File: src/rtl/counter_ctrl_pkg.sv
// Shared types and default sizing for the counter_ctrl sequencing block.
package counter_ctrl_pkg;

  typedef enum logic [1:0] {
    IDLE = 2'd0,
    RUN  = 2'd1,
    HOLD = 2'd2
  } state_e;

  localparam int unsigned DEFAULT_WIDTH    = 4;
  localparam int unsigned DEFAULT_PRESCALE = 4;

endpackage

File: src/rtl/counter_ctrl_sync_up_counter.sv
// Plain synchronous up-counter with clear and enable; clear beats enable.
module sync_up_counter
  import counter_ctrl_pkg::*;
#(
  parameter int unsigned WIDTH = DEFAULT_WIDTH
) (
  input  logic             clk,
  input  logic             rst,
  input  logic             clr,
  input  logic             en,
  output logic [WIDTH-1:0] q
);

  logic [WIDTH-1:0] cnt_q;

  // Count register: reset/clear to zero, otherwise step by one when enabled.
  always_ff @(posedge clk) begin
    if (rst || clr) begin
      cnt_q <= '0;
    end else if (en) begin
      cnt_q <= cnt_q + WIDTH'(1);
    end
  end

  assign q = cnt_q;

endmodule

File: src/rtl/counter_ctrl.sv
// counter_ctrl: start/stop/pause sequencer around a synchronous up-counter,
// one-shot or auto-reload, with a one-cycle done pulse at terminal count.
// Optional tick prescaler enabled by defining COUNTER_CTRL_PRESCALE_EN.
module counter_ctrl
  import counter_ctrl_pkg::*;
#(
  parameter int unsigned WIDTH    = DEFAULT_WIDTH,
  parameter int unsigned PRESCALE = DEFAULT_PRESCALE
) (
  input  logic             clk,
  input  logic             rst,
  input  logic             start,
  input  logic             stop,
  input  logic             pause,
  input  logic             auto_reload,
  input  logic [WIDTH-1:0] load_val,
  output logic [WIDTH-1:0] q,
  output logic             busy,
  output logic             done
);

  if (WIDTH < 1 || PRESCALE < 1) begin : g_bad_params
    $error("counter_ctrl: WIDTH and PRESCALE must both be at least 1");
  end

  state_e           state_q, state_d;
  logic [WIDTH-1:0] term_q, term_d;
  logic             reload_q, reload_d;
  logic             done_q, done_d;
  logic             busy_q, busy_d;
  logic             cnt_clr, cnt_en;
  logic             tick;
  logic             at_term;
  logic [WIDTH-1:0] cnt;

  sync_up_counter #(
    .WIDTH(WIDTH)
  ) u_cnt (
    .clk(clk),
    .rst(rst),
    .clr(cnt_clr),
    .en (cnt_en),
    .q  (cnt)
  );

  assign at_term = (cnt == term_q);

`ifdef COUNTER_CTRL_PRESCALE_EN
  localparam int unsigned PW = (PRESCALE > 1) ? $clog2(PRESCALE) : 1;

  logic [PW-1:0] pre_q, pre_d;

  assign tick = (pre_q == PW'(PRESCALE - 1));

  // Prescaler next value: cleared on start, advances only on active RUN cycles.
  always_comb begin
    pre_d = pre_q;
    if (state_q == IDLE && start && !stop) begin
      pre_d = '0;
    end else if (state_q == RUN && !stop && !pause) begin
      pre_d = tick ? '0 : pre_q + PW'(1);
    end
  end

  // Prescaler register.
  always_ff @(posedge clk) begin
    if (rst) begin
      pre_q <= '0;
    end else begin
      pre_q <= pre_d;
    end
  end
`else
  assign tick = 1'b1;
`endif

  // Next-state, counter control and done/busy generation.
  always_comb begin
    state_d  = state_q;
    term_d   = term_q;
    reload_d = reload_q;
    done_d   = 1'b0;
    cnt_clr  = 1'b0;
    cnt_en   = 1'b0;
    case (state_q)
      IDLE: begin
        if (start && !stop) begin
          term_d   = load_val;
          reload_d = auto_reload;
          cnt_clr  = 1'b1;
          state_d  = RUN;
        end
      end
      RUN: begin
        if (stop) begin
          state_d = IDLE;
        end else if (pause) begin
          state_d = HOLD;
        end else if (tick) begin
          if (at_term) begin
            done_d = 1'b1;
            if (reload_q) begin
              cnt_clr = 1'b1;
            end else begin
              state_d = IDLE;
            end
          end else begin
            cnt_en = 1'b1;
          end
        end
      end
      HOLD: begin
        if (stop) begin
          state_d = IDLE;
        end else if (!pause) begin
          state_d = RUN;
        end
      end
      default: state_d = IDLE;
    endcase
    busy_d = (state_d != IDLE);
  end

  // Control registers.
  always_ff @(posedge clk) begin
    if (rst) begin
      state_q  <= IDLE;
      term_q   <= '0;
      reload_q <= 1'b0;
      done_q   <= 1'b0;
      busy_q   <= 1'b0;
    end else begin
      state_q  <= state_d;
      term_q   <= term_d;
      reload_q <= reload_d;
      done_q   <= done_d;
      busy_q   <= busy_d;
    end
  end

  assign q    = cnt;
  assign busy = busy_q;
  assign done = done_q;

endmodule
File: config.mk
export PLATFORM = ihp-sg13g2
export DESIGN_NAME = counter_ctrl
export DESIGN_NICKNAME = d
export VERILOG_FILES = /design/src/rtl/counter_ctrl_pkg.sv /design/src/rtl/counter_ctrl_sync_up_counter.sv /design/src/rtl/counter_ctrl.sv
export SDC_FILE = /design/constraint.sdc
export NUM_CORES = 1
export LEC_CHECK = 0
export BUFFER_PORTS_ARGS = -buffer_cell sg13g2_buf_1
export CORE_AREA = 18 18 81 84
export DETAILED_ROUTE_END_ITERATION = 10
export DIE_AREA = 0 0 99 102
export GPL_TIMING_DRIVEN = 0
export PLACE_DENSITY = 0.47
export SETUP_SLACK_MARGIN = 0.1
export SLEW_MARGIN = 15
export SYNTH_ARGS = -nofsm -noshare
export SYNTH_HDL_FRONTEND = slang
export SYNTH_HIERARCHICAL = 1
export SYNTH_SLANG_ARGS = --single-unit
File: constraint.sdc
create_clock -name clk -period 2.2 [get_ports clk]
set_input_delay 0.66 -clock clk [delete_from_list [all_inputs] [get_ports clk]]
set_output_delay 0.66 -clock clk [all_outputs]
set_load 0.005 [all_outputs]
Word-level counts from Yosys, hierarchy flattened
Index checks and enable logic that the tools add are counted.
{"block": "totals", "regBits": 13, "inputBits": 10, "output_inout_bits": 6, "elab_cells": 37}
{"block": "op_classes", "n_addsub": 1, "eq_ne": 3, "n_mux": 19, "n_bitwise": 1, "reduce_logical": 7}
{"cell": "$mux W2", "n": 7}
{"cell": "$mux W1", "n": 10}
{"cell": "$pmux W2 S3", "n": 1}
{"cell": "$add A4 B1 Y4 const B", "n": 1}
{"cell": "$eq A4 B4 Y1", "n": 1}
{"cell": "$reduce_or A4 Y1", "n": 1}
{"cell": "$eq A2 B1 Y1 const B", "n": 1}
{"cell": "$eq A2 B2 Y1 const B", "n": 1}
{"cell": "$logic_not A2 Y1", "n": 1}
{"cell": "$pmux W1 S2", "n": 1}
{"cell": "$reduce_and A2 Y1", "n": 1}
{"cell": "$reduce_bool A2 Y1", "n": 1}
{"cell": "$logic_and A1 B1 Y1", "n": 1}
{"cell": "$logic_not A1 Y1", "n": 1}
{"cell": "$logic_or A1 B1 Y1", "n": 1}
{"cell": "$not A1 Y1", "n": 1}

Depth between registers and ports, before layout
Gate-level depths: netlist of the first run.
{"block": "logic_depth", "depth_word": 6, "depth_mapped": 6, "ltp_nobuf": 6}

Hierarchy
The synthesis of the first run kept the hierarchy.
{"mod": "counter_ctrl", "instances": 1, "cells_per_inst": 43, "area_per_inst_um2": 847.3}
{"mod": "sync_up_counter", "instances": 1, "cells_per_inst": 16, "area_per_inst_um2": 332.0}

Least setup slack after synthesis of the first run
OpenSTA, ideal clock, no wires.
{"block": "synth_timing", "path_type": "input port to flip-flop", "start": "in stop", "end": "reg u_cnt.cnt_q[3] (netlist: u_cnt/q[3])", "arrival_time_ps": 1224, "required_ps": 2073, "path_slack_ps": 849, "path_stages": 5, "cell_sequence": "nor2_2 and4_2 nand4_1 xor2_1 nor3_2"}
{"block": "synth_via", "elab_cells_between_ends": 8, "cone_classes": "mux: 5; reduce/logical: 3"}
{"item": "start: declaration", "line": "counter_ctrl.sv:13", "text": "input logic stop,"}
{"item": "$mux W1", "line": "counter_ctrl.sv:95", "text": "if (stop) begin"}
{"item": "$mux W1", "line": "counter_ctrl.sv:85", "text": "case (state_q)"}
{"item": "named net cnt_en", "line": "counter_ctrl.sv:31", "text": "logic cnt_clr, cnt_en;"}
{"item": "end signal: assignment", "line": "counter_ctrl_sync_up_counter.sv:21", "text": "cnt_q <= cnt_q + WIDTH'(1);"}
{"item": "end: declaration", "line": "counter_ctrl_sync_up_counter.sv:14", "text": "logic [WIDTH-1:0] cnt_q;"}
The timed path passes the listed nets, and every way through them passes these cells.
A chain may end at the register's enable or synchronous reset.

Worst setup path in the final report of the first run
Ends and elaborated chain as after synthesis.

==> results of run 1 <==
## worst paths after layout
| path | startpoint | endpoint |
|---|---|---|
| worst max-delay path | stop | u_cnt/q[3] |
| worst min-delay path | state_q[1] | state_q[1] |
| worst min register to register | state_q[1] | state_q[1] |
| worst max register to register | u_cnt/q[0] | u_cnt/q[3] |
## cells in the final DEF (no fill, tap or decap)
cell / n
sg13g2_and2_1: 5
sg13g2_nand2_1: 3
sg13g2_nor3_2: 1
sg13g2_buf_2: 4
sg13g2_buf_1: 15
sg13g2_and4_1: 1
sg13g2_and4_2: 1
sg13g2_mux2_1: 5
sg13g2_tiehi: 13
sg13g2_nor2b_1: 1
sg13g2_nor2_2: 1
sg13g2_nor3_1: 4
sg13g2_xor2_1: 3
sg13g2_nand4_1: 3
sg13g2_nand3b_1: 2
sg13g2_mux2_2: 1
sg13g2_nand3_1: 1
sg13g2_o21ai_1: 2
sg13g2_nor4_1: 1
sg13g2_xnor2_1: 6
sg13g2_inv_1: 3
sg13g2_dfrbpq_1: 13
## final cells by class
class,instances,share of cell area (%)
Clock buffer,3,1.943
Buffer,1,0.6477
Multi-Input combinational cell,41,36.27
Tie cell,13,6.736
Timing Repair Buffer,15,7.772
Inverter,2,0.7772
Sequential cell,13,45.47
Clock inverter,1,0.3886
## routing by layer
layer	routed length [um]	up-vias	part of all wire, %	track usage, %
Metal2	954	191	55	6.488
Metal5	0	-	0	0
Metal3	776	4	44	4.162
Metal4	17	0	0.97	0
Metal1	-	259	-	-
## critical path, stage by stage
cell	delay, ns
sg13g2_buf_1	0.08
sg13g2_nor2_2	0.09
sg13g2_and4_2	0.23
sg13g2_nand4_1	0.13
sg13g2_xor2_1	0.14
sg13g2_nor3_2	0.07
## sequential cells by signal, summed over array words and instances (netlist names)
| signal | flops |
|---|---|
| done | 1 |
| state_q | 2 |
| busy | 1 |
| term_q | 4 |
| u_cnt/q | 4 |
| reload_q | 1 |
## report_power, final
group	switching, mW	internal, mW
clock network	0.0480	0.0288
logic	0.0144	0.0142
registers	0.00295	0.324
total	0.0654	0.367
## kinds of logic after synthesis
| kind of cell | after synthesis | synth area share, % |
|---|---|---|
| AOI/OAI and AO/OA | 2 | 1.538 |
| xor gates and xnor gates | 9 | 11.08 |
| buffers and inverters | 3 | 1.692 |
| DFF | 13 | 54.00 |
| muxes | 6 | 9.385 |
| other | 2 | 1.231 |
| and+or+nand+nor | 24 | 21.08 |
==> metrics.txt, run 1 <==
top flip-flop cell by instance count after synthesis sg13g2_dfrbpq_1; arrival time of data at the critical path endpoint around 1.4 ns; required time at the endpoint of the critical path 2.25 ns; Worst Hold Class reg2reg; Core Area between 4000 and 5000 sq um; cell area after synthesis between 1000 and 1500 sq um; clock latency on the worst-skew pair 0.17 ns; antenna violations before repair 0; Synth area leaders sg13g2_dfrbpq_1 54%, sg13g2_mux2_1 7.7%, sg13g2_xnor2_1 7.4%; antenna viol nets, final 0; final clock skew between 0.003 and 0.004 ns; area of the die 10100 sq um; worst hold stages 2; count of instances resized after the clock tree is built 0; sequential-to-total area share from yosys stat between 50% and 60%; Setup Crit Path Kind in2reg; power density normalized to cell area slightly above 300 nW/um^2; unrepaired setup endpoints after global routing no; average size of a mapped cell 19.99 sq um; number of standard cells in the layout, taps in and fillers out ~90; Post-CTS Setup Inserts 0; Final Max Slew Viols 0; IO buf count 15; Final Core Density 34.93%; combined global-route utilization of all metal layers between 2 and 3%; H-Tree Depth 1; number of detailed-route iterations in the first pass 4; area fraction of the dominant cell type after synthesis a little over half; Placement Cell Area ~1400 sq um; depth of the worst register-to-register path 6; Starting Density between 20 and 30%; share of the clock period used by the worst path after layout 61.47%; filler instances approximately 270; clock tree root driver cell sg13g2_buf_2; register-to-register setup slack ~1.1 ns; number of placement rows 17; Worst Tran Pin Value 0.2418 ns; floorplan die height a little over 100 um; fin nets 100; number of synthesized register bits 13; synthesized instance count between 50 and 60; global route total overflow 0; clock-pin slew reported for the worst setup and hold paths after clock tree synthesis approximately 0.080 ns; antenna cells 0; Sinks on Clock Net 13; Num CTS Buffers 3; count of boundary I/O pins 16; Max Cap Viol 0; drt first-iter violations 32; cts hold-fix bufs 0; Leakage Power 164.7 nW; area overhead of the layout relative to synthesis 18.77%; routability congestion estimate from global placement approximately 0.45; upper clock frequency limit between 700 and 800 MHz; clock tree from TritonCTS built; sequential standard cell area 636.9 sq um; power consumption 0.4328 mW; outcome finished, final reports clean; element type at the critical path end register; DRC Markers 0; maximum clock path buffer count 2; hold violation total from the final report 0; final worst-path setup slack roughly 0.85 ns; setup_tns 0 ns; via count of the first global-routing pass 452; global-route wire length before repair ~2800 um; total via count in the routed design ~450; ratio of cells with drive above 1 in the final layout around 9.0%; die boundary width 99 um; Crit Path Max Fanout 4; footprint of the multi-input gates 508.0 sq um; worst slew margin relative to its limit roughly 90%; pin count of the biggest net entering global routing 8; max-fanout violation count 0; time the final worst path needs with I/O delays and setup 1.352 ns; worst slack at placement 0.6731 ns; Yosys warning total 4; cell accounting for the most synthesized area sg13g2_dfrbpq_1; DRT Wirelength about 1700 um; category of the worst setup path launch point primary input; post-synth cell types 21; routed via count divided by cell count between 5 and 6; setup violation total in the final timing report 0; num tapcells 0; most frequent cells after synthesis 13 x sg13g2_dfrbpq_1, 6 x sg13g2_xnor2_1, 5 x sg13g2_and2_1, 5 x sg13g2_mux2_1, 4 x sg13g2_nor3_1; post-route standard cell area excluding fillers 1401 sq um; worst hold-check slack approximately 0.38 ns; average wire per cell in the routed design roughly 20 um; number of placed instances with taps included 85; worst-case vdd ir drop between 1000 and 1500 uV; dominant cell by count in the synthesized netlist sg13g2_dfrbpq_1
No activity file was read; power rests on OpenSTA's default activity.
==> inputs of run 2 (changes only) <==
==> constraint.sdc (replaced) <==
create_clock -name clk -period 1.3 [get_ports clk]
set_input_delay 0.39 -clock clk [delete_from_list [all_inputs] [get_ports clk]]
set_output_delay 0.39 -clock clk [all_outputs]
set_load 0.005 [all_outputs]
==> metrics.txt, run 2 (synthesized netlist as in run 1, its figures left out) <==
Leakage Power 164.5 nW (-0.17%); Metal2 routed wirelength after detailed routing 926 um (-2.9%); routability congestion estimate from global placement 0.4546 (unchanged); cts hold-fix bufs 0 (unchanged); commonest cells after routing, fill and taps aside 16 x sg13g2_buf_1, 13 x sg13g2_dfrbpq_1, 13 x sg13g2_tiehi, 6 x sg13g2_xnor2_1; Starting Density 29.41% (unchanged); maximum clock path buffer count 2 (unchanged); worst hold-check slack 0.3776 ns (-0.00009800 ns); switching power of the nets 0.1126 mW (+72%); number of placement rows 17 (unchanged); area of the die 10100 sq um (unchanged); upper clock frequency limit approximately 890 MHz; total via count in the routed design 457 (+0.66%); share of the clock period used by the worst path after layout between 80% and 90%; global route total overflow 0 (unchanged); fin nets 101 (+1.0%); crit-path most repeated cell sg13g2_nand4_1; share of total power consumed by net switching 15.31% (+0.21 points); routed wire length on Metal3 777 um (+0.13%); power density normalized to cell area 522.3 nW/um^2 (+69%); Pint 0.6226 mW (+70%); H-Tree Depth 1 (unchanged); pin count of the biggest net entering global routing 8 (unchanged); DRT Wirelength 1753 um (+0.34%); Setup Crit Path Kind reg2reg; clock tree root driver cell sg13g2_buf_2; unrepaired setup endpoints after global routing no; floorplan die height 102 um (unchanged); Max Cap Viol 0 (unchanged); Detail Route Metal4 WL 49 um (+190%); destination of the worst hold path state_q[1]; routed via count divided by cell count 5.078 (-0.46%); combined global-route utilization of all metal layers 2.607% (unchanged); arrival time of data at the critical path endpoint 1.17 ns (-0.23 ns); commonest non-fill, non-tap cell in the layout sg13g2_buf_1; portion of total power attributed to combinational logic 6.8% (+0.2 points); max-fanout violation count 0 (unchanged); num tapcells 0 (unchanged); setup_tns 0 ns (unchanged); Crit Path Max Fanout 6 (+2); global-route wire length before repair 2750 um (unchanged); clock-pin slew reported for the worst setup and hold paths after clock tree synthesis 0.08 ns (about the same); worst slew margin relative to its limit 90.65% (+0.29 points); final clock skew 0.001792 ns (-0.001910 ns); die boundary width 99 um (unchanged); via count of the first global-routing pass 452 (unchanged); area overhead of the layout relative to synthesis 19.38%; master of the slowest instance on the critical path sg13g2_dfrbpq_1; worst-case vdd ir drop 2094 uV (+69%); required time at the endpoint of the critical path 1.35 ns (-0.90 ns); setup violation total in the final timing report 0 (unchanged); Final Max Slew Viols 0 (unchanged); ratio of cells with drive above 1 in the final layout 8.889% (-0.10 points); antenna cells 0 (unchanged); antenna violations before repair 0 (unchanged); Sinks on Clock Net 13 (unchanged); element type at the critical path end register; time the final worst path needs with I/O delays and setup 1.118 ns; timing startpoint of the critical path u_cnt/q[0]; reg-to-reg critical path startpoint u_cnt/q[0]; clock tree from TritonCTS built; Worst Tran Pin Value 0.2345 ns (-0.007287 ns); Worst R2R End u_cnt/q[3]; cell breakdown of the critical path xnor2_1, nand4_1, and4_2, nand4_1, xor2_1, nor3_2; register-to-register setup slack 0.18 ns (-0.88 ns); category of the worst setup path launch point register; drt first-iter violations 32 (unchanged); IO buf count 15 (unchanged); clock latency on the worst-skew pair 0.17 ns (about the same); filler instances 273 (-0.36%); maximum single-stage delay on the critical path 0.24 ns (about the same); DRC Markers 0 (unchanged); count of boundary I/O pins 16 (unchanged); Num CTS Buffers 3 (unchanged); worst hold stages 2 (unchanged); sequential power share 75.3% (-0.3 points); worst hold start state_q[1]; antenna viol nets, final 0 (unchanged); portion of total power attributed to the clock network 17.9% (about the same); hold violation total from the final report 0 (unchanged); Core Area 4010 sq um (unchanged); power consumption 0.7354 mW (+70%); outcome finished, final reports clean; count of instances resized after the clock tree is built 0 (unchanged); Worst Hold Class reg2reg; average wire per cell in the routed design 19.48 um (-0.77%); depth of the worst register-to-register path 6 (unchanged); number of detailed-route iterations in the first pass 4 (unchanged)
[run 2: worst max path at each step]
stage | to | cells past startpoint
2_1_floorplan | u_cnt/q[3] | 5
3_3_place_gp | u_cnt/q[3] | 6
3_5_place_dp | u_cnt/q[3] | 6
4_1_cts | u_cnt/q[3] | 6
5_1_grt | u_cnt/q[2] | 6
6_report | u_cnt/q[3] | 6
[run 2: metrics by stage]
stage	utilization [%]	std cells	area, sq um	setup slack (ns)
finish	35.11	90	1408	0.1821
global route	35.11	90	1408	0.1031
CTS	34.93	89	1401	0.1514
detailed placement	34.12	85	1368	0.04314
global placement	34.12	85	1368	0.06727
floorplan	-	70	1259	0.2185
[run 2: what timing repair did]
action / 4_1_cts / 5_1_grt
hold endpoints to repair: 0 / 0
setup buffers: 0 / 1
endpoints found under the setup margin: 0 / 2
[run 2: metal layers]
metal | vias up | part of all wire (%) | global-route usage (%)
Metal5 | - | 0 | 0
Metal1 | 261 | - | -
Metal4 | 0 | 2.8 | 0
Metal2 | 186 | 53 | 6.488
Metal3 | 10 | 44 | 4.162
[run 2: worst max-delay path, delay by kind of cell (launching register included)]
| family | cells | cell delay, ns |
|---|---|---|
| and+or+nand+nor | 4 | 0.50 |
| DFF | 1 | 0.24 |
| xor gates and xnor gates | 2 | 0.24 |
[run 2: layout make-up]
type                            count  area [sq um]  share of cell area, %
Multi-Input combinational cell     41         508.0                  36.08
Sequential cell                    13         636.9                  45.23
Timing Repair Buffer               16         116.1                  8.247
Clock buffer                        3         27.22                  1.933
Clock inverter                      1         5.443                 0.3866
Tie cell                           13         94.35                  6.701
Buffer                              1         9.072                 0.6443
Inverter                            2         10.89                 0.7732
[run 2: power by group through the flow]
stage	Clock (mW)	Sequential (mW)	Combinational (mW)
2_1_floorplan	0	0.565	0.0339
3_3_place_gp	0	0.566	0.0476
3_5_place_dp	0	0.566	0.0482
4_1_cts	0.141	0.553	0.0483
5_1_grt	0.160	0.551	0.0560
6_report	0.132	0.554	0.0501
